Note: the PDK is modified. The flow below ran on ASAP7 with modified .lib files, in which the cells' delays, pin capacitances and power were randomly rescaled. The results are therefore not those of the original ASAP7. The other PDK files (.lef, .gds, wire RC) are unchanged.

<file path="src/rtl/pwm_pkg.sv">
// ---------------------------------------------------------------------------
// pwm_pkg : shared constants and duty clamp helper for the PWM channel bank
// Revision: 1.0
// ---------------------------------------------------------------------------
`default_nettype none

package pwm_pkg;

  localparam int MODE_EDGE   = 0;
  localparam int MODE_CENTER = 1;

  localparam logic DIR_UP   = 1'b0;
  localparam logic DIR_DOWN = 1'b1;

  // Saturates a signed value into the unsigned range [0, 2^width-1].
  function automatic int clamp_duty(input int value, input int width);
    int max_v;
    max_v = (1 << width) - 1;
    if (value < 0) begin
      return 0;
    end else if (value > max_v) begin
      return max_v;
    end else begin
      return value;
    end
  endfunction

endpackage

`default_nettype wire

</file>
<file path="src/rtl/pwm_channel.sv">
// ---------------------------------------------------------------------------
// pwm_channel : one PWM output with shadow/active duty and registered output
// Revision: 1.0
// ---------------------------------------------------------------------------
`default_nettype none

module pwm_channel
  import pwm_pkg::*;
#(
  parameter int WIDTH  = 10,
  parameter int OFFSET = 0,
  parameter int CENTER = MODE_EDGE
) (
  input  logic             clk_i,
  input  logic             rst_i,
  input  logic             enable_i,
  input  logic [WIDTH-1:0] counter_i,
  input  logic             boundary_i,
  input  logic             pending_i,
  input  logic             load_i,
  input  logic [WIDTH-1:0] duty_i,
  input  logic             invert_i,
  output logic             pwm_o
);

  localparam logic signed [WIDTH+1:0] C_OFFSET = (WIDTH+2)'(OFFSET);
  localparam logic [WIDTH-1:0]        C_MAX    = {WIDTH{1'b1}};

  logic [WIDTH-1:0]        shadow_q;
  logic [WIDTH-1:0]        active_q;
  logic                    pwm_q;
  logic signed [WIDTH+1:0] w_sum;
  logic [WIDTH-1:0]        w_clamped;
  logic                    w_raw;

  assign w_sum     = $signed({2'b00, duty_i}) + C_OFFSET;
  assign w_clamped = WIDTH'(clamp_duty(int'(w_sum), WIDTH));

  // Full-scale duty in center mode never reaches the counter peak, so force it high.
  assign w_raw = (counter_i < active_q) ||
                 ((CENTER == MODE_CENTER) && (active_q == C_MAX));

  always_ff @(posedge clk_i) begin
    if (rst_i) begin
      shadow_q <= '0;
      active_q <= '0;
      pwm_q    <= invert_i;
    end else begin
      if (boundary_i && pending_i) begin
        active_q <= shadow_q;
      end
      if (load_i) begin
        shadow_q <= w_clamped;
      end
      pwm_q <= enable_i ? (w_raw ^ invert_i) : invert_i;
    end
  end

  assign pwm_o = pwm_q;

endmodule

`default_nettype wire

</file>
<file path="src/rtl/pwm_channel_bank.sv">
// ---------------------------------------------------------------------------
// pwm_channel_bank : shared prescaler/period counter driving CHANNELS PWM outputs
// Revision: 1.0
// ---------------------------------------------------------------------------
`default_nettype none

module pwm_channel_bank
  import pwm_pkg::*;
#(
  parameter int                  CHANNELS = 6,
  parameter int                  WIDTH    = 10,
  parameter int                  OFFSET   = 0,
  parameter int                  PRESCALE = 1,
  parameter int                  CENTER   = MODE_EDGE,
  parameter logic [CHANNELS-1:0] INVERT   = '0
) (
  input  logic                      CLOCK_50,
  input  logic                      reset,
  input  logic                      enable,
  input  logic [CHANNELS*WIDTH-1:0] duty_in,
  input  logic                      load,
  output logic [CHANNELS-1:0]       pwm_out,
  output logic                      period_start,
  output logic                      pending
);

  localparam int               PW        = (PRESCALE > 1) ? $clog2(PRESCALE) : 1;
  localparam logic [PW-1:0]    C_PS_LAST = PW'(PRESCALE - 1);
  localparam logic [WIDTH-1:0] C_MAX     = {WIDTH{1'b1}};

  logic [PW-1:0]    presc_q, presc_d;
  logic [WIDTH-1:0] cnt_q, cnt_d;
  logic             dir_q, dir_d;
  logic             pending_q;
  logic             period_start_q;
  logic             w_tick;
  logic             w_boundary;

  always_comb begin
    presc_d = presc_q;
    cnt_d   = cnt_q;
    dir_d   = dir_q;
    w_tick  = (presc_q == C_PS_LAST);
    if (w_tick) begin
      presc_d = '0;
      if (CENTER == MODE_CENTER) begin
        cnt_d = (dir_q == DIR_DOWN) ? (cnt_q - WIDTH'(1)) : (cnt_q + WIDTH'(1));
        if (cnt_d == C_MAX) begin
          dir_d = DIR_DOWN;
        end else if (cnt_d == '0) begin
          dir_d = DIR_UP;
        end
      end else begin
        cnt_d = cnt_q + WIDTH'(1);
      end
    end else begin
      presc_d = presc_q + PW'(1);
    end
    // The counter sitting at 0 after reset/enable is not a boundary; only an arrival is.
    w_boundary = enable && w_tick && (cnt_d == '0) && (cnt_q != '0);
  end

  always_ff @(posedge CLOCK_50) begin
    if (reset) begin
      presc_q        <= '0;
      cnt_q          <= '0;
      dir_q          <= DIR_UP;
      period_start_q <= 1'b0;
    end else if (!enable) begin
      presc_q        <= '0;
      cnt_q          <= '0;
      dir_q          <= DIR_UP;
      period_start_q <= 1'b0;
    end else begin
      presc_q        <= presc_d;
      cnt_q          <= cnt_d;
      dir_q          <= dir_d;
      period_start_q <= w_boundary;
    end
  end

  // A load coinciding with a boundary keeps pending set for the freshly captured set.
  always_ff @(posedge CLOCK_50) begin
    if (reset) begin
      pending_q <= 1'b0;
    end else if (load) begin
      pending_q <= 1'b1;
    end else if (w_boundary) begin
      pending_q <= 1'b0;
    end
  end

  for (genvar gi = 0; gi < CHANNELS; gi++) begin : g_chan
    pwm_channel #(
      .WIDTH (WIDTH),
      .OFFSET(OFFSET),
      .CENTER(CENTER)
    ) u_chan (
      .clk_i     (CLOCK_50),
      .rst_i     (reset),
      .enable_i  (enable),
      .counter_i (cnt_q),
      .boundary_i(w_boundary),
      .pending_i (pending_q),
      .load_i    (load),
      .duty_i    (duty_in[gi*WIDTH +: WIDTH]),
      .invert_i  (INVERT[gi]),
      .pwm_o     (pwm_out[gi])
    );
  end

  assign period_start = period_start_q;
  assign pending      = pending_q;

endmodule

`default_nettype wire

</file>
<file path="config.mk">
export PLATFORM = asap7
export DESIGN_NAME = pwm_channel_bank
export DESIGN_NICKNAME = d
export VERILOG_FILES = /design/src/rtl/pwm_pkg.sv /design/src/rtl/pwm_channel.sv /design/src/rtl/pwm_channel_bank.sv
export SDC_FILE = /design/constraint.sdc
export NUM_CORES = 1
export LEC_CHECK = 0
export BUFFER_PORTS_ARGS = -buffer_cell BUFx2_ASAP7_75t_R
export CAP_MARGIN = 20
export CORE_MARGIN = 1
export CORE_UTILIZATION = 45
export CORNER = TC
export CTS_BUF_LIST = BUFx4_ASAP7_75t_R BUFx8_ASAP7_75t_R
export DETAILED_ROUTE_END_ITERATION = 16
export GPL_TIMING_DRIVEN = 0
export PLACE_DENSITY = 0.65
export SLEW_MARGIN = 5
export SYNTH_ARGS = -nofsm -noshare
export SYNTH_HDL_FRONTEND = slang
export SYNTH_SLANG_ARGS = --single-unit
export TC_NLDM_LIB_FILES = /design/modified/asap7sc7p5t_AO_RVT_TT_nldm_211120.lib /design/modified/asap7sc7p5t_INVBUF_RVT_TT_nldm_220122.lib /design/modified/asap7sc7p5t_OA_RVT_TT_nldm_211120.lib /design/modified/asap7sc7p5t_SIMPLE_RVT_TT_nldm_211120.lib /design/modified/asap7sc7p5t_SEQ_RVT_TT_nldm_220123.lib
</file>
<file path="constraint.sdc">
# times in ps, capacitances in fF
create_clock -name CLOCK_50 -period 480 [get_ports CLOCK_50]
set_input_delay 24 -clock CLOCK_50 [delete_from_list [all_inputs] [get_ports CLOCK_50]]
set_output_delay 24 -clock CLOCK_50 [all_outputs]
set_load 1 [all_outputs]
</file>
<file path="asap7_excerpts/config.mk">
# Excerpt of asap7/config.mk
# The design's config.mk overrides what is set with ?=.
export DONT_USE_CELLS          = *x1p*_ASAP7* *xp*_ASAP7*
export DONT_USE_CELLS          += SDF* ICG*
export MIN_ROUTING_LAYER       ?= M2
export MIN_CLK_ROUTING_LAYER   ?= M4
export MAX_ROUTING_LAYER       ?= M7
</file>
<file path="asap7_excerpts/tech.lef">
# Excerpt of asap7/lef/asap7_tech_1x_201209.lef
LAYER M1
  TYPE ROUTING ;
  DIRECTION VERTICAL ;
  PITCH 0.036 ;
  WIDTH 0.018 ;
END M1
LAYER M2
  TYPE ROUTING ;
  DIRECTION HORIZONTAL ;
  WIDTH 0.018 ;
  PITCH 0.045 0.036 ;
END M2
LAYER M3
  TYPE ROUTING ;
  DIRECTION VERTICAL ;
  PITCH 0.036 ;
  WIDTH 0.018 ;
END M3
LAYER M4
  TYPE ROUTING ;
  DIRECTION HORIZONTAL ;
  PITCH 0.048 ;
  WIDTH 0.024 ;
END M4
LAYER M5
  TYPE ROUTING ;
  DIRECTION VERTICAL ;
  PITCH 0.048 ;
  WIDTH 0.024 ;
END M5
LAYER M6
  TYPE ROUTING ;
  DIRECTION HORIZONTAL ;
  PITCH 0.064 ;
  WIDTH 0.032 ;
END M6
LAYER M7
  TYPE ROUTING ;
  DIRECTION VERTICAL ;
  PITCH 0.064 ;
  WIDTH 0.032 ;
  TYPE ROUTING ;
  DIRECTION VERTICAL ;
END M7
# Excerpt of asap7/lef/asap7sc7p5t_28_R_1x_220121a.lef
SITE asap7sc7p5t
  CLASS CORE ;
  SIZE 0.054 BY 0.270 ;
END asap7sc7p5t
</file>
<file path="asap7_excerpts/setRC.tcl">
# Excerpt of asap7/setRC.tcl
# Resistance in kohm and capacitance in fF, per um of wire. Final timing uses extracted values instead.
set_layer_rc -layer M2 -resistance 4.62311E-02 -capacitance 1.84542E-01
set_layer_rc -layer M3 -resistance 3.63251E-02 -capacitance 1.53955E-01
set_layer_rc -layer M4 -resistance 2.03083E-02 -capacitance 1.89434E-01
set_layer_rc -layer M5 -resistance 1.93005E-02 -capacitance 1.71593E-01
set_layer_rc -layer M6 -resistance 1.18619E-02 -capacitance 1.76146E-01
set_layer_rc -layer M7 -resistance 1.25311E-02 -capacitance 1.47030E-01
set_wire_rc -signal -resistance 3.23151E-02 -capacitance 1.73323E-01
set_wire_rc -clock -resistance 5.13971E-02 -capacitance 1.44549E-01
</file>
<file path="asap7_excerpts/modified/cells.lib">
/* modified .lib: these are not the original PDK's values */
/* Excerpt of the modified library that the flow read. It holds, for a selection of cell families,
   the type with the most instances after synthesis (run 1). Some cells of the worst setup path
   after layout (run 1) are included. Some of that path's arcs have their delay table, with only the
   index points near the path's slews and loads. Where several tables fit an arc's edges, the
   slowest sets its delay; tables that set no delay on this path are left out. The other tables are
   samples, cut to their first index points. Units and nominal conditions, the same in each file,
   are given once. Everything else is left out. */
/* /design/modified/asap7sc7p5t_AO_RVT_TT_nldm_211120.lib (modified) */
library (asap7sc7p5t_AO_RVT_TT_nldm_211120) {
  delay_model : table_lookup;
  capacitive_load_unit (1,ff);
  leakage_power_unit : "1pW";
  time_unit : "1ps";
  voltage_unit : "1V";
  nom_voltage : 0.7;
  lu_table_template (delay_template_7x7_x1) {
    variable_1 : input_net_transition;
    variable_2 : total_output_net_capacitance;
  }
  cell (AO21x1_ASAP7_75t_R) {
    area : 0.08748;
    leakage_power () {
      value : 156.52;
    }
    pin (Y) {
      direction : output;
      function : "(A1 * A2) + (B)";
      max_capacitance : 46.08;
      timing () {
        related_pin : "A1";
        timing_sense : positive_unate;
        timing_type : combinational;
        cell_rise (delay_template_7x7_x1) {
          index_1 ("5, 10, 20");
          index_2 ("0.72, 1.44, 2.88");
          values ( \
            "24.4013, 29.1907, 37.8934", \
            "26.0227, 30.8097, 39.5045", \
            "29.001, 33.7931, 42.5056" \
          );
        }
      }
    }
    pin (A1) {
      direction : input;
      capacitance : 0.589387;
    }
    pin (A2) {
      direction : input;
      capacitance : 0.604221;
    }
    pin (B) {
      direction : input;
      capacitance : 0.604981;
    }
  }
}
/* /design/modified/asap7sc7p5t_INVBUF_RVT_TT_nldm_220122.lib (modified) */
library (asap7sc7p5t_INVBUF_RVT_TT_nldm_211120) {
  lu_table_template (delay_template_7x7_x1) {
    variable_1 : input_net_transition;
    variable_2 : total_output_net_capacitance;
  }
  cell (BUFx2_ASAP7_75t_R) {
    area : 0.0729;
    leakage_power () {
      value : 99.591;
    }
    pin (Y) {
      direction : output;
      function : "A";
      max_capacitance : 92.16;
    }
    pin (A) {
      direction : input;
      capacitance : 0.598392;
    }
  }
  cell (BUFx6f_ASAP7_75t_R) {
    area : 0.1458;
    pin (Y) {
      direction : output;
      function : "A";
      max_capacitance : 184.32;
      timing () {
        related_pin : "A";
        timing_sense : positive_unate;
        timing_type : combinational;
        cell_rise (delay_template_7x7_x1) {
          index_1 ("40, 80");
          index_2 ("2.88, 5.76, 11.52, 23.04");
          values ( \
            "36.3241, 39.9703, 46.273, 58.0024", \
            "46.3157, 50.133, 56.5453, 68.2899" \
          );
        }
        cell_fall (delay_template_7x7_x1) {
          index_1 ("10, 20");
          index_2 ("11.52, 23.04");
          values ( \
            "34.8443, 44.7249", \
            "40.0526, 49.9097" \
          );
        }
      }
    }
    pin (A) {
      direction : input;
      capacitance : 1.34721;
    }
  }
  cell (INVx1_ASAP7_75t_R) {
    area : 0.04374;
    leakage_power () {
      value : 60.3674;
    }
    pin (Y) {
      direction : output;
      function : "!A";
      max_capacitance : 46.08;
      timing () {
        related_pin : "A";
        timing_sense : negative_unate;
        timing_type : combinational;
        cell_rise (delay_template_7x7_x1) {
          index_1 ("5, 10, 20");
          index_2 ("0.72, 1.44, 2.88");
          values ( \
            "10.5679, 15.0571, 23.8305", \
            "13.31, 17.7723, 26.4887", \
            "17.7376, 23.361, 32.3818" \
          );
        }
      }
    }
    pin (A) {
      direction : input;
      capacitance : 0.886497;
    }
  }
}
/* /design/modified/asap7sc7p5t_OA_RVT_TT_nldm_211120.lib (modified) */
library (asap7sc7p5t_OA_RVT_TT_nldm_211120) {
  lu_table_template (delay_template_7x7_x1) {
    variable_1 : input_net_transition;
    variable_2 : total_output_net_capacitance;
  }
  power_lut_template (power_template_7x7_x1) {
    variable_1 : input_transition_time;
    variable_2 : total_output_net_capacitance;
  }
  cell (OA211x2_ASAP7_75t_R) {
    area : 0.11664;
    leakage_power () {
      value : 167.953;
    }
    pin (Y) {
      direction : output;
      function : "(A1 * B * C) + (A2 * B * C)";
      max_capacitance : 92.16;
      timing () {
        related_pin : "B";
        timing_sense : positive_unate;
        timing_type : combinational;
        when : "(A1 * A2 * C)";
        cell_fall (delay_template_7x7_x1) {
          index_1 ("20, 40, 80");
          index_2 ("1.44, 2.88");
          values ( \
            "60.6051, 66.6801", \
            "72.069, 78.0637", \
            "93.103, 99.2639" \
          );
        }
      }
      internal_power () {
        related_pin : "C";
        when : "(!A1 * A2 * B)";
        rise_power (power_template_7x7_x1) {
          index_1 ("5, 10, 20");
          index_2 ("1.44, 2.88, 5.76");
          values ( \
            "0.169679, 0.175253, 0.182374", \
            "0.167902, 0.173601, 0.181211", \
            "0.166636, 0.171898, 0.179051" \
          );
        }
      }
    }
    pin (A1) {
      direction : input;
      capacitance : 0.697972;
    }
    pin (A2) {
      direction : input;
      capacitance : 0.739178;
    }
    pin (B) {
      direction : input;
      capacitance : 0.563151;
    }
    pin (C) {
      direction : input;
      capacitance : 0.578369;
    }
  }
}
/* /design/modified/asap7sc7p5t_SIMPLE_RVT_TT_nldm_211120.lib (modified) */
library (asap7sc7p5t_SIMPLE_RVT_TT_nldm_211120) {
  lu_table_template (delay_template_7x7_x1) {
    variable_1 : input_net_transition;
    variable_2 : total_output_net_capacitance;
  }
  power_lut_template (power_template_7x7_x1) {
    variable_1 : input_transition_time;
    variable_2 : total_output_net_capacitance;
  }
  cell (AND3x1_ASAP7_75t_R) {
    area : 0.08748;
    leakage_power () {
      value : 94.7144;
    }
    pin (Y) {
      direction : output;
      function : "(A * B * C)";
      max_capacitance : 46.08;
      timing () {
        related_pin : "A";
        timing_sense : positive_unate;
        timing_type : combinational;
        cell_rise (delay_template_7x7_x1) {
          index_1 ("5, 10, 20");
          index_2 ("0.72, 1.44");
          values ( \
            "29.3503, 34.4187", \
            "31.0867, 36.2185", \
            "34.9272, 39.9115" \
          );
        }
      }
    }
    pin (A) {
      direction : input;
      capacitance : 0.684116;
    }
    pin (B) {
      direction : input;
      capacitance : 0.641497;
    }
    pin (C) {
      direction : input;
      capacitance : 0.640656;
    }
  }
  cell (MAJx2_ASAP7_75t_R) {
    area : 0.13122;
    leakage_power () {
      value : 192.708;
    }
    pin (Y) {
      direction : output;
      function : "(A * B) + (A * C) + (B * C)";
      max_capacitance : 92.16;
      timing () {
        related_pin : "A";
        timing_sense : positive_unate;
        timing_type : combinational;
        cell_rise (delay_template_7x7_x1) {
          index_1 ("5, 10, 20");
          index_2 ("1.44, 2.88, 5.76");
          values ( \
            "24.8594, 29.2706, 36.7606", \
            "26.5516, 30.9541, 38.4436", \
            "30.2623, 34.6476, 42.1362" \
          );
        }
      }
    }
    pin (A) {
      direction : input;
      capacitance : 0.764951;
    }
    pin (B) {
      direction : input;
      capacitance : 1.44347;
    }
    pin (C) {
      direction : input;
      capacitance : 1.22753;
    }
  }
  cell (NAND2x1_ASAP7_75t_R) {
    area : 0.08748;
    leakage_power () {
      value : 77.5502;
    }
    pin (Y) {
      direction : output;
      function : "(!A) + (!B)";
      max_capacitance : 46.08;
      timing () {
        related_pin : "B";
        timing_sense : negative_unate;
        timing_type : combinational;
        cell_fall (delay_template_7x7_x1) {
          index_1 ("20, 40, 80");
          index_2 ("0.72, 1.44");
          values ( \
            "16.0388, 20.5808", \
            "20.2588, 26.5317", \
            "25.0903, 33.579" \
          );
        }
      }
      internal_power () {
        related_pin : "B";
        rise_power (power_template_7x7_x1) {
          index_1 ("5, 10");
          index_2 ("0.72, 1.44, 2.88");
          values ( \
            "0.27727, 0.288299, 0.297233", \
            "0.266362, 0.275003, 0.284999" \
          );
        }
      }
    }
    pin (A) {
      direction : input;
      capacitance : 1.01989;
    }
    pin (B) {
      direction : input;
      capacitance : 1.02004;
    }
  }
  cell (NOR2x1_ASAP7_75t_R) {
    area : 0.08748;
    leakage_power () {
      value : 61.5471;
    }
    pin (Y) {
      direction : output;
      function : "(!A * !B)";
      max_capacitance : 46.08;
    }
    pin (A) {
      direction : input;
      capacitance : 1.14155;
    }
    pin (B) {
      direction : input;
      capacitance : 1.15959;
    }
  }
  cell (NOR2x2_ASAP7_75t_R) {
    area : 0.1458;
    pin (Y) {
      direction : output;
      function : "(!A * !B)";
      max_capacitance : 92.16;
      timing () {
        related_pin : "A";
        timing_sense : negative_unate;
        timing_type : combinational;
        cell_rise (delay_template_7x7_x1) {
          index_1 ("40, 80");
          index_2 ("5.76, 11.52");
          values ( \
            "25.2919, 36.2436", \
            "31.8563, 44.918" \
          );
        }
      }
    }
    pin (A) {
      direction : input;
      capacitance : 2.2011;
    }
    pin (B) {
      direction : input;
      capacitance : 2.33795;
    }
  }
  cell (OR3x1_ASAP7_75t_R) {
    area : 0.08748;
    leakage_power () {
      value : 76.0656;
    }
    pin (Y) {
      direction : output;
      function : "(A) + (B) + (C)";
      max_capacitance : 46.08;
      timing () {
        related_pin : "B";
        timing_sense : positive_unate;
        timing_type : combinational;
        cell_fall (delay_template_7x7_x1) {
          index_1 ("10, 20, 40");
          index_2 ("0.72, 1.44");
          values ( \
            "37.4275, 42.1246", \
            "40.5656, 45.2647", \
            "46.4348, 51.1911" \
          );
        }
      }
    }
    pin (A) {
      direction : input;
      capacitance : 0.804452;
    }
    pin (B) {
      direction : input;
      capacitance : 0.752164;
    }
    pin (C) {
      direction : input;
      capacitance : 0.752553;
    }
  }
  cell (TIELOx1_ASAP7_75t_R) {
    area : 0.04374;
    leakage_power () {
      value : 1.97015;
    }
    pin (L) {
      direction : output;
      function : "0";
    }
  }
  cell (XOR2x2_ASAP7_75t_R) {
    area : 0.16038;
    leakage_power () {
      value : 181.864;
    }
    pin (Y) {
      direction : output;
      function : "(A * !B) + (!A * B)";
      max_capacitance : 92.16;
      timing () {
        related_pin : "A";
        timing_sense : positive_unate;
        timing_type : combinational;
        when : "!B";
        cell_rise (delay_template_7x7_x1) {
          index_1 ("5, 10, 20");
          index_2 ("1.44, 2.88, 5.76");
          values ( \
            "18.8138, 22.0046, 27.473", \
            "19.7991, 22.9876, 28.4559", \
            "21.6259, 24.7996, 30.2488" \
          );
        }
      }
    }
    pin (A) {
      direction : input;
      capacitance : 1.16025;
    }
    pin (B) {
      direction : input;
      capacitance : 1.22476;
    }
  }
}
/* /design/modified/asap7sc7p5t_SEQ_RVT_TT_nldm_220123.lib (modified) */
library (asap7sc7p5t_SEQ_RVT_TT_nldm_220123) {
  lu_table_template (delay_template_7x7) {
    variable_1 : input_net_transition;
    variable_2 : total_output_net_capacitance;
  }
  power_lut_template (passive_power_template_7x1) {
    variable_1 : input_transition_time;
  }
  cell (DFFHQNx1_ASAP7_75t_R) {
    area : 0.2916;
    leakage_power () {
      value : 282.577;
    }
    pin (QN) {
      direction : output;
      function : "IQN";
      max_capacitance : 46.08;
      timing () {
        related_pin : "CLK";
        timing_sense : non_unate;
        timing_type : rising_edge;
        cell_fall (delay_template_7x7) {
          index_1 ("20, 40, 80");
          index_2 ("0.72, 1.44, 2.88");
          values ( \
            "41.3335, 45.6243, 52.4425", \
            "45.9563, 50.2405, 57.0573", \
            "52.2768, 56.5844, 63.405" \
          );
        }
      }
    }
    pin (CLK) {
      direction : input;
      capacitance : 0.588673;
      internal_power () {
        when : "(!D * !QN)";
        fall_power (passive_power_template_7x1) {
          index_1 ("5, 10");
          values ( \
            "0.568099, 0.564701" \
          );
        }
      }
    }
    pin (D) {
      direction : input;
      capacitance : 0.692939;
    }
    ff (IQN,IQNN) {
      clocked_on : "CLK";
      next_state : "!D";
    }
  }
}
</file>
The following results are with the modified .lib, not the original.
Word level (Yosys, flattened, before mapping)
Cells that the tools add are included.
{"block": "totals", "reg_bits": 139, "word_cells": 68}
{"block": "op_classes", "n_bitwise": 2, "muxes": 15, "n_addsub": 2, "n_reduce_logical": 9, "magnitude_cmp": 18}
{"operator": "10-bit two-way mux", "n": 13}
{"operator": "10-bit greater-than comparator, second input constant", "n": 6}
{"operator": "10-bit by 1-bit < comparator with 1-bit output, second input constant", "n": 6}
{"operator": "10-bit < comparator", "n": 6}
{"operator": "10-bit by 1-bit adder with 10-bit output, second input constant", "n": 1}
{"operator": "10-bit zero test", "n": 1}
{"operator": "10-bit nonzero test", "n": 1}
{"operator": "1-bit logical AND", "n": 4}
{"operator": "3-bit OR reduction", "n": 1}
{"operator": "1-bit two-way mux", "n": 2}
{"operator": "1-bit NOT", "n": 2}
{"operator": "2-bit nonzero test", "n": 1}
{"operator": "2-bit OR reduction", "n": 1}
{"operator": "1-bit adder, second input constant", "n": 1}

Depth between registers and ports, before layout
Gate-level depths: netlist (run 1).
{"block": "logic_depth", "depth_word": 7, "mapped_depth": 8, "mapped_depth_nobuf": 6}

Modules after synthesis
A second synthesis (run 1) with hierarchy kept.
{"block": "unflattened", "cells_unflattened": 738, "hier_area_um2": 106.594}
{"mod": "pwm_channel", "instances": 6, "cells_per_inst": 111, "seq_area_each_um2": 6.124, "area_each_um2": 16.300}
{"mod": "pwm_channel_bank", "instances": 1, "cells_per_inst": 72, "seq_area_each_um2": 3.791, "area_each_um2": 8.792}

Least setup slack after synthesis (run 1)
OpenSTA, ideal clock, no wires.
{"block": "synth_timing", "kind": "reg-to-reg", "start": "reg cnt_q[4]", "end": "reg g_chan[2].u_chan.active_q[6]", "setup_slack_ps": 19.8, "arrival_time_ps": 442.8, "path_stages_with_launch": 9, "n_path_buf": 3, "t_required_ps": 462.6, "path_cell_list": "DFFHQNx1 -> BUFx6f -> OR3x1 -> OR5x1 -> OR4x2 -> NOR2x2 -> BUFx12f -> BUFx12f -> OA211x2"}
{"block": "synth_via", "elab_chain_cells": 6}
{"element": "start: declaration", "line_no": "pwm_channel_bank.sv:32", "text": "logic [WIDTH-1:0] cnt_q, cnt_d;"}
{"element": "start signal: assignment", "line_no": "pwm_channel_bank.sv:76", "text": "cnt_q <= cnt_d;"}
{"element": "10-bit by 1-bit adder with 10-bit output", "line_no": "pwm_channel_bank.sv:54", "text": "cnt_d = cnt_q + WIDTH'(1);"}
{"element": "10-bit two-way mux", "line_no": "pwm_channel_bank.sv:44", "text": "if (w_tick) begin"}
{"element": "10-bit zero test", "line_no": "pwm_channel_bank.sv:60", "text": "w_boundary = enable && w_tick && (cnt_d == '0) && (cnt_q != '0);"}
{"element": "1-bit logical AND", "line_no": "pwm_channel_bank.sv:60"}
{"element": "1-bit logical AND (*)", "line_no": "pwm_channel_bank.sv:60"}
{"element": "1-bit logical AND (*)", "line_no": "pwm_channel.sv:49", "text": "if (boundary_i && pending_i) begin"}
{"element": "end signal: assignment", "line_no": "pwm_channel.sv:50", "text": "active_q <= shadow_q;"}
{"element": "end: declaration", "line_no": "pwm_channel.sv:30", "text": "logic [WIDTH-1:0] active_q;"}
Mark *: on every way between the ends. The rest lies on a longest branch, timed or not.
A chain may end at the register's enable or synchronous reset.

Worst setup path in the final report (run 1)
{"block": "layout_timing", "start": "reg cnt_q[4]", "end": "reg g_chan[4].u_chan.active_q[9]"}
{"block": "layout_via", "elab_chain_cells": 6}
{"element": "10-bit by 1-bit adder with 10-bit output", "line_no": "pwm_channel_bank.sv:54"}
{"element": "10-bit two-way mux", "line_no": "pwm_channel_bank.sv:44"}
{"element": "10-bit zero test", "line_no": "pwm_channel_bank.sv:60"}
{"element": "1-bit logical AND", "line_no": "pwm_channel_bank.sv:60"}
{"element": "1-bit logical AND (*)", "line_no": "pwm_channel_bank.sv:60"}
{"element": "1-bit logical AND (*)", "line_no": "pwm_channel.sv:49"}
{"element": "end signal: assignment", "line_no": "pwm_channel.sv:50"}
{"element": "end: declaration", "line_no": "pwm_channel.sv:30"}
Marks and branches as above.

Use of the excerpt's cells after synthesis (run 1)
{"lib_cell": "NAND2x1", "n": 144, "area_um2": 12.597}
{"lib_cell": "DFFHQNx1", "n": 139, "area_um2": 40.532}
{"lib_cell": "OA211x2", "n": 129, "area_um2": 15.047}
{"lib_cell": "INVx1", "n": 80, "area_um2": 3.499}
{"lib_cell": "BUFx2", "n": 42, "area_um2": 3.062}
{"lib_cell": "AO21x1", "n": 24, "area_um2": 2.100}
{"lib_cell": "AND3x1", "n": 17, "area_um2": 1.487}
{"lib_cell": "XOR2x2", "n": 10, "area_um2": 1.604}
{"lib_cell": "MAJx2", "n": 9, "area_um2": 1.181}
{"lib_cell": "BUFx6f", "n": 7, "area_um2": 1.021}
{"lib_cell": "OR3x1", "n": 6, "area_um2": 0.525}
{"lib_cell": "NOR2x1", "n": 2, "area_um2": 0.175}
{"lib_cell": "NOR2x2", "n": 1, "area_um2": 0.146}
{"lib_cell": "TIELOx1", "n": 1, "area_um2": 0.044}
{"lib_cell": "other types (17)", "n": 63, "area_um2": 8.048}
{"lib_cell": "total", "n": 674, "area_um2": 91.067}

Slew, load and delay along the final worst setup path (run 1)
With extracted wires. A load is pins plus wire; the timer also models wire resistance, so a delay can differ from the table's value at that load.
{"block": "layout_launch", "kind": "reg-to-reg", "launch_clock_arrival_ps": 129.1}
{"lib_cell": "DFFHQNx1", "pins": "CLK -> QN", "edges": "rise -> fall", "input_wire_delay_ps": 0.0, "input_transition_ps": 28.6, "fanout": 1, "load_fF": 1.36, "arc_delay_ps": 47.1}
{"lib_cell": "BUFx6f", "pins": "A -> Y", "edges": "fall -> fall", "input_wire_delay_ps": 0.0, "input_transition_ps": 19.8, "fanout": 9, "load_fF": 13.23, "arc_delay_ps": 40.3}
{"lib_cell": "OR3x1", "pins": "B -> Y", "edges": "fall -> fall", "input_wire_delay_ps": 1.4, "input_transition_ps": 31.4, "fanout": 1, "load_fF": 0.77, "arc_delay_ps": 44.2}
{"lib_cell": "OR5x1", "pins": "C -> Y", "edges": "fall -> fall", "input_wire_delay_ps": 0.1, "input_transition_ps": 16.3, "fanout": 2, "load_fF": 1.98, "arc_delay_ps": 68.9}
{"lib_cell": "OR4x2", "pins": "D -> Y", "edges": "fall -> fall", "input_wire_delay_ps": 0.2, "input_transition_ps": 34.7, "fanout": 3, "load_fF": 5.85, "arc_delay_ps": 82.4}
{"lib_cell": "NOR2x2", "pins": "A -> Y", "edges": "fall -> rise", "input_wire_delay_ps": 0.8, "input_transition_ps": 44.6, "fanout": 5, "load_fF": 11.42, "arc_delay_ps": 35.7}
{"lib_cell": "BUFx6f", "pins": "A -> Y", "edges": "rise -> rise", "input_wire_delay_ps": 1.5, "input_transition_ps": 59.1, "fanout": 10, "load_fF": 11.49, "arc_delay_ps": 50.5}
{"lib_cell": "NAND2x1", "pins": "B -> Y", "edges": "rise -> fall", "input_wire_delay_ps": 0.6, "input_transition_ps": 33.8, "fanout": 1, "load_fF": 1.25, "arc_delay_ps": 23.1}
{"lib_cell": "OA211x2", "pins": "B -> Y", "edges": "fall -> fall", "input_wire_delay_ps": 0.2, "input_transition_ps": 26.7, "fanout": 1, "load_fF": 0.97, "arc_delay_ps": 62.5}
{"block": "layout_capture", "arrival_time_ps": 588.7, "t_required_ps": 599.2, "setup_slack_ps": 10.4}

The following results are with the modified .lib, not the original.
==> flow_summary_export.csv, run 1 <==
group,metric,value,unit
yosys,syn_area,91.1,µm²
route,via_per_inst,6.55,
floorplanning,floorplan.die.height,16.2,µm
layout,syn_to_final_growth,27.7,%
sta,rsz_0062_raised_after_global_routing,"false",
critical_path,worst-endpoint-required,599,ps
floorplanning,dieArea,263,µm²
route,m2_length,794,µm
yosys,synth_sequential_area_ratio,0.445,
clock_network,number_of_clock_buffers_inserted_by_tritoncts,17,
yosys,synth_top_cell_by_area,"DFFHQNx1",
sta,timing.final.ws_setup,10.4,ps
sta,final-hold-violation-count,0,
route,m3WireLength,949,µm
clock_network,cts_tree,"built",
global_route,first_global_vias,6606,
place,place_ws,-20.4,ps
route,drc,0,
floorplanning,die_width,16.2,µm
sta,slew_violations,0,
sta,final.hold.worst_slack,4.00,ps
pwr,power-per-cell-area,6530,nW/µm²
clock_network,cts_max_path_buffers,2,
floorplanning,io_pins,72,
run,drv_cap,0,
yosys,yosys.area.top_type_share,0.445,
critical_path,r2r_slack,10,ps
sta,min_period_over_period,0.978,
layout,footprint_of_the_multi_input_gates,42.0,µm²
floorplanning,rows,52,
sta,setup_viol,0,
route,antenna_left,0,
clock_network,clock_tree.root_cell,"BUFx4",
global_route,aggregate_global_routing_overflow,0,
critical_path,arrival_worst_endpoint,589,ps
route,pre_repair_dr_iteration_count,4,
clock_network,cts.clk_slew.worst_paths,29,ps
pwr,static-leakage-power,115,nW
yosys,leading_cell_types_by_total_area_after_synthesis,"DFFHQNx1 (45%), OA211x2 (17%), NAND2x1 (14%)",
run_status,run_status,"finished clean",
layout,final_layout_size_suffix_gt1_frac,0.535,
critical_path,timing.reg2reg.worst_path_depth,8,
yosys,synthesis.area_per_instance,0.135,µm²
global_route,grt_start_max_net_pins,17,
route,m4_wl_post_dr,131,µm
sta,max_freq,2130,MHz
place,gp_congestion,0.554,
clock_network,htreeDepth,4,
global_route,grt_use_total,0.0895,
critical_path,timing.rr.end,"g_chan[4].u_chan.active_q[9]$_SDFFE_PP0P_",
critical_path,setup.worst_path.end,"g_chan[4].u_chan.active_q[9]$_SDFFE_PP0P_",
global_route,first_pass_grt_wire_length,3030,µm
min_path,holdCritPathClass,"input port to register",
route,wire_per_inst,1.82,µm
yosys,synth_nets,738,
place,hpwl_dp,1310,µm
layout,final-seq-area,40.5,µm²
layout,num-fill-cells,1064,
yosys,synthesis.instances,674,
critical_path,critPathLaunch,"cnt_q[4]$_SDFF_PP0_",
floorplanning,core_region_area,199,µm²
route,via_count,6910,
yosys,distinct_cells_synth,31,
layout,finish.net_count,1003,
yosys,async_reset_ff_frac,0,
place,buffer_ports.inserted,71,
clock_network,clk_latency,129,ps
clock_network,clock_sinks,139,
pwr,vdd.ir_drop.worst,2.64,mV
sta,slew_headroom,0.415,
route,totalWireLength,1920,µm
critical_path,worst_setup_path_start_kind,"register",
sta,finClkSkew,9.40,ps
floorplanning,initial_core_util,0.458,
critical_path,reg2reg_from,"cnt_q[4]$_SDFF_PP0_",
yosys,yosys_warnings,1,
route,first_iter_violations,206,
min_path,hold_path.startpoint,"duty_in[12]",
critical_path,setup.worst_path.class,"register to register",
critical_path,worstSetupEndpointType,"register",
yosys,synth.ff_latch_count,139,
yosys,synthFlopType,"DFFHQNx1",
sta,min_period,470,ps
layout,antenna_cells,0,
critical_path,path_max_fanout,10,
sta,tightestPinTransition,187,ps
## sequential cells by signal, summed over array words and instances, names as in the netlist
register	flops
g_chan.u_chan.active_q	60
period_start	1
g_chan.u_chan.pwm_o	6
cnt_q	10
g_chan.u_chan.shadow_q	60
presc_q	1
pending	1
## how the worst min path moves through the flow
stage	slack, ps	to	cells after the start
floorplan	50	period_start$_SDFF_PP0_	2
global placement	75	cnt_q[0]$_SDFF_PP0_	1
detailed placement	75	cnt_q[0]$_SDFF_PP0_	1
CTS	0.3	g_chan[1].u_chan.shadow_q[6]$_SDFFE_PP0P_	4
global route	0.06	g_chan[5].u_chan.shadow_q[8]$_SDFFE_PP0P_	4
finish	4	g_chan[1].u_chan.shadow_q[2]$_SDFFE_PP0P_	4
## kinds of logic (layout without fill, tap and decap cells)
logic type	count (synthesis)	in the layout	share of synthesized area
AO/OA/AOI/OAI	189	189	0.242
XOR/XNOR	13	13	0.0229
adder cells (fa/ha/maj)	9	9	0.0130
buffers and inverters	135	411	0.0948
flip-flops	139	139	0.445
other	1	1	0.000480
AND/OR/NAND/NOR	188	189	0.182
## what timing repair did
action	CTS	global route
setup buffers	2	0
endpoints found under the hold margin	64	29
setup endpoints to repair	59	0
resized for setup	1	0
hold buffers	143	29
## cells in the final DEF (no fill, tap or decap), types with 6 or more instances in the layout
cell,Yosys,layout
OA211x2,129,129
XOR2x2,10,10
OR3x1,6,6
NAND2x1,144,144
BUFx6f,7,7
MAJx2,9,9
DFFHQNx1,139,139
AO221x1,11,11
INVx1,80,80
BUFx8,0,18
OA21x2,7,7
AO21x1,24,24
AND2x2,9,9
AND3x1,17,17
BUFx2,42,285
## power by group
part	internal, mW	switching [mW]
sequential	0.347	0.00978
clock	0.163	0.160
combinational	0.0482	0.0305
## worst max-delay path, cell delays in order (launching register included)
cell and delay (ps):
DFFHQNx1 47, BUFx6f 40, OR3x1 44, OR5x1 69, OR4x2 82, NOR2x2 36
BUFx6f 51, NAND2x1 23, OA211x2 62
## layout make-up
cell class	instances	area share
Multi-Input combinational cell	400	0.361
Sequential cell	139	0.349
Timing Repair Buffer	245	0.154
Buffer	55	0.0441
Inverter	80	0.0301
Clock buffer	19	0.0280
Tap cell	104	0.0261
Clock inverter	12	0.00752
Tie cell	1	0.000376
## per-layer routing
metal | up-vias | part of all wire | GRT usage
M3 | 311 | 0.49 | 0.184
M4 | 59 | 0.068 | 0.0263
M2 | 3714 | 0.41 | 0.202
M1 | 2826 | - | -
M7 | - | 0 | 0
M6 | 0 | 0 | 0
M5 | 0 | 0.024 | 0.0216
## through the flow
stage                     power, mW  utilization  TNS [ps]  std cells  cell area (µm²)
after CTS                     0.756        0.575         0       1026              114
after detailed placement      0.422        0.500      -872        849             99.3
after global placement        0.421        0.500      -834        849             99.3
after global routing          0.775        0.585         0       1055              116
after floorplan               0.406            -         0        674             91.1
final                         0.759        0.585         0       1055              116
## synthesized netlist by cell type, types with 2 or more instances
cell,count
BUFx2,42
AO222x2,2
AO21x1,24
MAJx2,9
NAND2x1,144
XOR2x2,10
DFFHQNx1,139
OR3x1,6
OR2x2,5
AND2x2,9
NOR2x1,2
XNOR2x2,3
BUFx6f,7
INVx1,80
OAI21x1,3
OR4x1,2
AOI21x1,2
AOI22x1,5
OA211x2,129
BUFx12f,3
AO221x1,11
AND3x1,17
AO22x1,2
OA21x2,7
OAI22x1,3
BUFx3,3
(Power assumes the default switching activity.)
==> run 2: changes to the inputs <==
ABC_AREA = 1   (was not set)
PLACE_DENSITY = not set   (was 0.65)
The following results are with the modified .lib, not the original.
==> flow_summary_export.csv, run 2 <==
group,metric,value,unit
yosys,leading_cell_types_by_total_area_after_synthesis,"DFFHQNx1 (32%), NOR3x2 (12%), OA21x2 (10%)",
floorplanning,dieArea,349,µm²
yosys,synth.ff_latch_count,139,
sta,min_period,467,ps
yosys,distinct_cells_synth,36,
layout,layout.cells.most_common_list,"BUFx2 (287), NOR2x1 (144), INVx1 (141)",
sta,finClkSkew,10.4,ps
yosys,post-synth-top-count-cell,"NOR2x1",
clock_network,cts_max_path_buffers,2,
global_route,grt_start_max_net_pins,17,
critical_path,worst_setup_path_start_kind,"register",
floorplanning,io_pins,72,
critical_path,worst-endpoint-required,594,ps
critical_path,critPathLaunch,"cnt_q[1]$_SDFF_PP0_",
pwr,total_power,858,µW
route,drc,0,
layout,num-fill-cells,1441,
critical_path,timing.critical_path.slowest_stage_cell,"BUFx3",
route,m4_wl_post_dr,104,µm
yosys,synth_nets,954,
critical_path,worstSetupEndpointType,"register",
critical_path,arrival_worst_endpoint,582,ps
pwr,sequentialPowerShare,0.415,
min_path,holdCritPathClass,"input port to register",
layout,antenna_cells,0,
critical_path,cell_chain_critical_path,"BUFx12f -> NOR2x2 -> NAND2x2 -> NOR3x2 -> AND2x2 -> XOR2x2 -> NOR2x2 -> INVx1 -> NOR3x1 -> BUFx3 -> NOR2x1 -> NOR3x2",
layout,reg.largest.list,"g_chan.u_chan.active_q (60), g_chan.u_chan.shadow_q (60), cnt_q (10)",
pwr,combPwrFrac,0.180,
layout,final_common_cell,"BUFx2",
pwr,power.switching_fraction,0.310,
critical_path,cpLargestDelayFamily,"simple AND/OR/NAND/NOR gates",
global_route,aggregate_global_routing_overflow,0,
pwr,cell_internal_pwr,592,µW
route,pre_repair_dr_iteration_count,3,
pwr,p_clk_frac,0.405,
route,antenna_left,0,
clock_network,clock_tree.root_cell,"BUFx4",
floorplanning,initial_core_util,0.457,
route,wire_per_inst,1.80,µm
pwr,switching_power,266,µW
layout,final_layout_size_suffix_gt1_frac,0.521,
route,m2_length,1040,µm
critical_path,timing.reg2reg.worst_path_depth,12,
yosys,syn_area,125,µm²
floorplanning,core_region_area,274,µm²
floorplanning,rows,61,
critical_path,r2r_slack,13,ps
pwr,vdd.ir_drop.worst,4.03,mV
yosys,synthFlopType,"DFFHQNx1",
layout,fin_cells,1299,
critical_path,timing.rr.end,"g_chan[1].u_chan.active_q[0]$_SDFFE_PP0P_",
clock_network,cts_tree,"built",
sta,final-hold-violation-count,0,
yosys,yosys_warnings,1,
place,hpwl_dp,1570,µm
floorplanning,floorplan.die.height,18.7,µm
yosys,synth_sequential_area_ratio,0.324,
critical_path,reg2reg_from,"cnt_q[1]$_SDFF_PP0_",
clock_network,clk_latency,133,ps
clock_network,cts.clk_slew.worst_paths,31,ps
place,gp_congestion,0.546,
route,m3WireLength,1150,µm
floorplanning,die_width,18.7,µm
layout,footprint_of_the_multi_input_gates,70.4,µm²
sta,slew_headroom,0.406,
layout,final-seq-area,40.5,µm²
yosys,async_reset_ff_frac,0,
sta,fin_setup_tns,0,ps
place,placedCellCount,1081,
route,via_count,7640,
run,drv_cap,0,
sta,tightestPinTransition,190,ps
global_route,first_global_vias,7409,
yosys,synthesis.instances,890,
yosys,synthesis.area_per_instance,0.141,µm²
sta,setup_viol,0,
pwr,static-leakage-power,132,nW
route,via_per_inst,5.88,
yosys,synth_top_cell_by_area,"DFFHQNx1",
sta,max_freq,2140,MHz
critical_path,setup.worst_path.class,"register to register",
critical_path,worst-path-stages,12,
global_route,grt_use_total,0.0854,
pwr,power-per-cell-area,5650,nW/µm²
route,totalWireLength,2330,µm
route,first_iter_violations,75,
sta,min_period_over_period,0.973,
clock_network,number_of_clock_buffers_inserted_by_tritoncts,17,
place,buffer_ports.inserted,69,
yosys,yosys.area.top_type_share,0.324,
global_route,first_pass_grt_wire_length,3720,µm
clock_network,clock_sinks,139,
critical_path,crit_buf_inv,3,
clock_network,htreeDepth,4,
critical_path,setup.worst_path.end,"g_chan[1].u_chan.active_q[0]$_SDFFE_PP0P_",
run_status,run_status,"finished clean",
sta,rsz_0062_raised_after_global_routing,"true",
critical_path,path_max_fanout,10,
sta,slew_violations,0,
layout,syn_to_final_growth,21.4,%
yosys,post_synth_most_frequent_cells,"NOR2x1 (144), INVx1 (141), DFFHQNx1 (139)",
layout,finish.net_count,1228,
layout,final_core_util,0.554,
critical_path,worst_path_largest_cell_delay,69,ps
[run 2: kinds of logic (layout without fill, tap and decap cells)]
logic type | Yosys count | in the layout | synth area share
other | 1 | 1 | 0.000350
xor gates and xnor gates | 31 | 31 | 0.0397
DFF | 139 | 139 | 0.324
and+or+nand+nor | 339 | 339 | 0.377
adders and majority gates | 25 | 25 | 0.0262
AOI/OAI and AO/OA | 144 | 144 | 0.120
buffers and inverters | 211 | 498 | 0.113
[run 2: metal layers]
layer | part of all wire | GRT usage
M2 | 0.44 | 0.200
M3 | 0.49 | 0.177
M4 | 0.045 | 0.0210
M5 | 0.017 | 0.0174
M6 | 0 | 0
M7 | 0 | 0
[run 2: cell type report]
| type | instances | share of cell area |
|---|---|---|
| Clock inverter | 13 | 0.00806 |
| Clock buffer | 19 | 0.0209 |
| Multi-Input combinational cell | 539 | 0.463 |
| Sequential cell | 139 | 0.267 |
| Timing Repair Buffer | 255 | 0.123 |
| Tap cell | 122 | 0.0234 |
| Buffer | 62 | 0.0495 |
| Inverter | 149 | 0.0443 |
| Tie cell | 1 | 0.000288 |
[run 2: repair_timing]
| action | CTS | global route |
|---|---|---|
| hold buffers | 184 | 0 |
| gates resized for setup | 2 | 1 |
| pin swaps | 1 | 0 |
| endpoints found under the setup margin | 60 | 19 |
| endpoints found under the hold margin | 128 | 0 |
| setup buffers | 2 | 0 |
[run 2: power groups by stage]
stage	sequential, mW	clock [mW]	combinational (mW)
floorplan	0.370	0	0.103
global placement	0.371	0	0.123
detailed placement	0.371	0	0.123
CTS	0.356	0.351	0.154
global route	0.357	0.362	0.160
finish	0.356	0.347	0.154
[run 2: worst min path at each step]
stage                                                end  slack [ps]        start  depth (start not counted)
5_1_grt        g_chan[3].u_chan.shadow_q[4]$_SDFFE_PP0P_           3  duty_in[34]                          5
4_1_cts                              cnt_q[0]$_SDFF_PP0_           6       enable                          4
6_report                             cnt_q[0]$_SDFF_PP0_           9       enable                          4
2_1_floorplan  g_chan[1].u_chan.active_q[0]$_SDFFE_PP0P_          47        reset                          2
3_5_place_dp   g_chan[1].u_chan.active_q[0]$_SDFFE_PP0P_          54        reset                          2
3_3_place_gp   g_chan[1].u_chan.active_q[0]$_SDFFE_PP0P_          55        reset                          2
[run 2: through the flow]
stage / area [µm²] / worst slack (ps) / hold slack (ps)
5_1_grt: 152 / -4.06 / 2.99
2_1_floorplan: 125 / 34.5 / 47.3
4_1_cts: 152 / 14.5 / 5.50
3_3_place_gp: 134 / -12.8 / 54.5
3_5_place_dp: 134 / -13.0 / 54.0
6_report: 152 / 12.9 / 8.53
[run 2: worst reg2reg max path: stages (launching register included)]
cell      delay [ps]
DFFHQNx1          54
BUFx12f           39
NOR2x2            31
NAND2x2           50
NOR3x2            24
AND2x2            34
XOR2x2            29
NOR2x2            16
INVx1             20
NOR3x1            38
BUFx3             70
NOR2x1            31
NOR3x2            16
==> run 3: changes to the inputs <==
CORE_UTILIZATION = 60   (was 45)
PLACE_DENSITY = 0.81   (was not set)
The following results are with the modified .lib, not the original.
==> flow_summary_export.csv, run 3 (synthesized netlist as in run 2, its figures left out) <==
group,metric,value,unit
floorplanning,die_width,16.4,µm
pwr,vdd.ir_drop.worst,2.98,mV
place,hpwl_dp,1490,µm
floorplanning,floorplan.die.height,16.4,µm
floorplanning,core_region_area,206,µm²
global_route,first_pass_grt_wire_length,3730,µm
place,buffer_ports.inserted,69,
sta,slew_violations,0,
global_route,aggregate_global_routing_overflow,0,
route,via_per_inst,6.24,
sta,rsz_0062_raised_after_global_routing,"true",
route,via_count,8006,
sta,finClkSkew,9.14,ps
layout,fin_cells,1283,
route,totalWireLength,2300,µm
sta,tightestPinTransition,190,ps
global_route,grt_start_max_net_pins,17,
route,antenna_left,0,
clock_network,cts.clk_slew.worst_paths,30,ps
clock_network,number_of_clock_buffers_inserted_by_tritoncts,17,
layout,final_common_cell,"BUFx2",
route,first_iter_violations,127,
route,drc,0,
clock_network,cts_max_path_buffers,2,
critical_path,worstSetupEndpointType,"register",
min_path,holdCritPathClass,"input port to register",
critical_path,setup.worst_path.class,"register to register",
sta,slew_headroom,0.406,
critical_path,arrival_worst_endpoint,578,ps
floorplanning,initial_core_util,0.609,
layout,antenna_cells,0,
clock_network,htreeDepth,4,
layout,footprint_of_the_multi_input_gates,70.4,µm²
sta,final-hold-violation-count,0,
sta,max_freq,2150,MHz
critical_path,worst_setup_path_start_kind,"register",
route,wire_per_inst,1.79,µm
sta,timing.final.ws_setup,14.4,ps
layout,syn_to_final_growth,20.9,%
layout,finish.net_count,1228,
place,gp_congestion,0.556,
sta,fin_setup_tns,0,ps
layout,final-seq-area,40.5,µm²
floorplanning,rows,53,
layout,final_layout_size_suffix_gt1_frac,0.521,
clock_network,clock_sinks,139,
pwr,total_power,849,µW
layout,num-fill-cells,947,
sta,setup_viol,0,
place,placedCellCount,1065,
layout,layout.cells.most_common_list,"BUFx2 (287), NOR2x1 (144), INVx1 (141)",
run,drv_cap,0,
critical_path,path_max_fanout,10,
critical_path,worst-endpoint-required,592,ps
clock_network,clock_tree.root_cell,"BUFx4",
route,pre_repair_dr_iteration_count,4,
global_route,first_global_vias,7761,
layout,reg.largest.list,"g_chan.u_chan.active_q (60), g_chan.u_chan.shadow_q (60), cnt_q (10)",
sta,min_period,466,ps
place,place_ws,-10.2,ps
pwr,power-per-cell-area,5610,nW/µm²
global_route,grt_use_total,0.110,
clock_network,clk_latency,129,ps
floorplanning,io_pins,72,
pwr,static-leakage-power,132,nW
clock_network,cts_tree,"built",
floorplanning,dieArea,270,µm²
sta,min_period_over_period,0.970,
run_status,run_status,"finished clean",
run 3: cell types whose count changed in the layout (fill, tap and decap cells not counted):
cell / previous run / this run
BUFx8: 20 / 19
INVx2: 4 / 6
BUFx4: 2 / 1
run 3: final timing paths:
kind                                                  start                                   endpoint  slack, ps  cells after the start
setup / recovery                        cnt_q[8]$_SDFF_PP0_  g_chan[3].u_chan.active_q[5]$_SDFFE_PP0P_         14                     11
hold / removal                                       enable                        cnt_q[0]$_SDFF_PP0_          9                      4
setup reg to reg                        cnt_q[8]$_SDFF_PP0_  g_chan[3].u_chan.active_q[5]$_SDFFE_PP0P_         14                     11
hold reg to reg   g_chan[5].u_chan.shadow_q[7]$_SDFFE_PP0P_  g_chan[5].u_chan.active_q[7]$_SDFFE_PP0P_         69                      3
run 3: metrics by stage:
step                      cell area (µm²)   util  hold slack, ps
after floorplan                       125      -            47.3
after global placement                133  0.648            53.3
after detailed placement              133  0.648            53.0
after CTS                             151  0.736            3.48
after global routing                  151  0.736            3.97
final                                 151  0.736            9.20
run 3: cell type report:
cell class,instances,share of cell area
Multi-Input combinational cell,539,0.465
Sequential cell,139,0.268
Timing Repair Buffer,255,0.124
Buffer,62,0.0497
Inverter,149,0.0444
Tap cell,106,0.0204
Clock buffer,17,0.0192
Clock inverter,15,0.00887
Tie cell,1,0.000289
run 3: per-layer routing:
metal | track usage | vias up | wire length [µm]
M4 | 0.0278 | 45 | 156
M7 | 0 | - | 0
M1 | - | 3307 | -
M3 | 0.236 | 294 | 1190
M5 | 0.0236 | 0 | 47
M2 | 0.246 | 4360 | 913
M6 | 0 | 0 | 0
run 3: critical path: stages, from the launching register on:
cell and delay [ps]:
DFFHQNx1 47, BUFx4f 46, INVx2 53, AND2x2 52
AND2x2 34, XOR2x2 27, NOR2x2 14, INVx1 21
NOR3x1 37, BUFx3 67, NOR2x1 24, NOR3x1 16
run 3: report_power, final:
| group | total [mW] | internal (mW) | leakage (nW) | switching (mW) |
|---|---|---|---|---|
| Sequential | 0.356 | 0.350 | 38.1 | 0.00645 |
| Combinational | 0.155 | 0.0761 | 88.7 | 0.0788 |
| Clock | 0.338 | 0.155 | 4.75 | 0.183 |
| Total | 0.849 | 0.581 | 132 | 0.268 |
run 3: repair_timing:
action	in CTS	in global routing
endpoints found under the setup margin	59	22
hold buffers	184	0
resized for setup	1	2
endpoints found under the hold margin	128	0
setup buffers	2	0
pin swaps	1	0
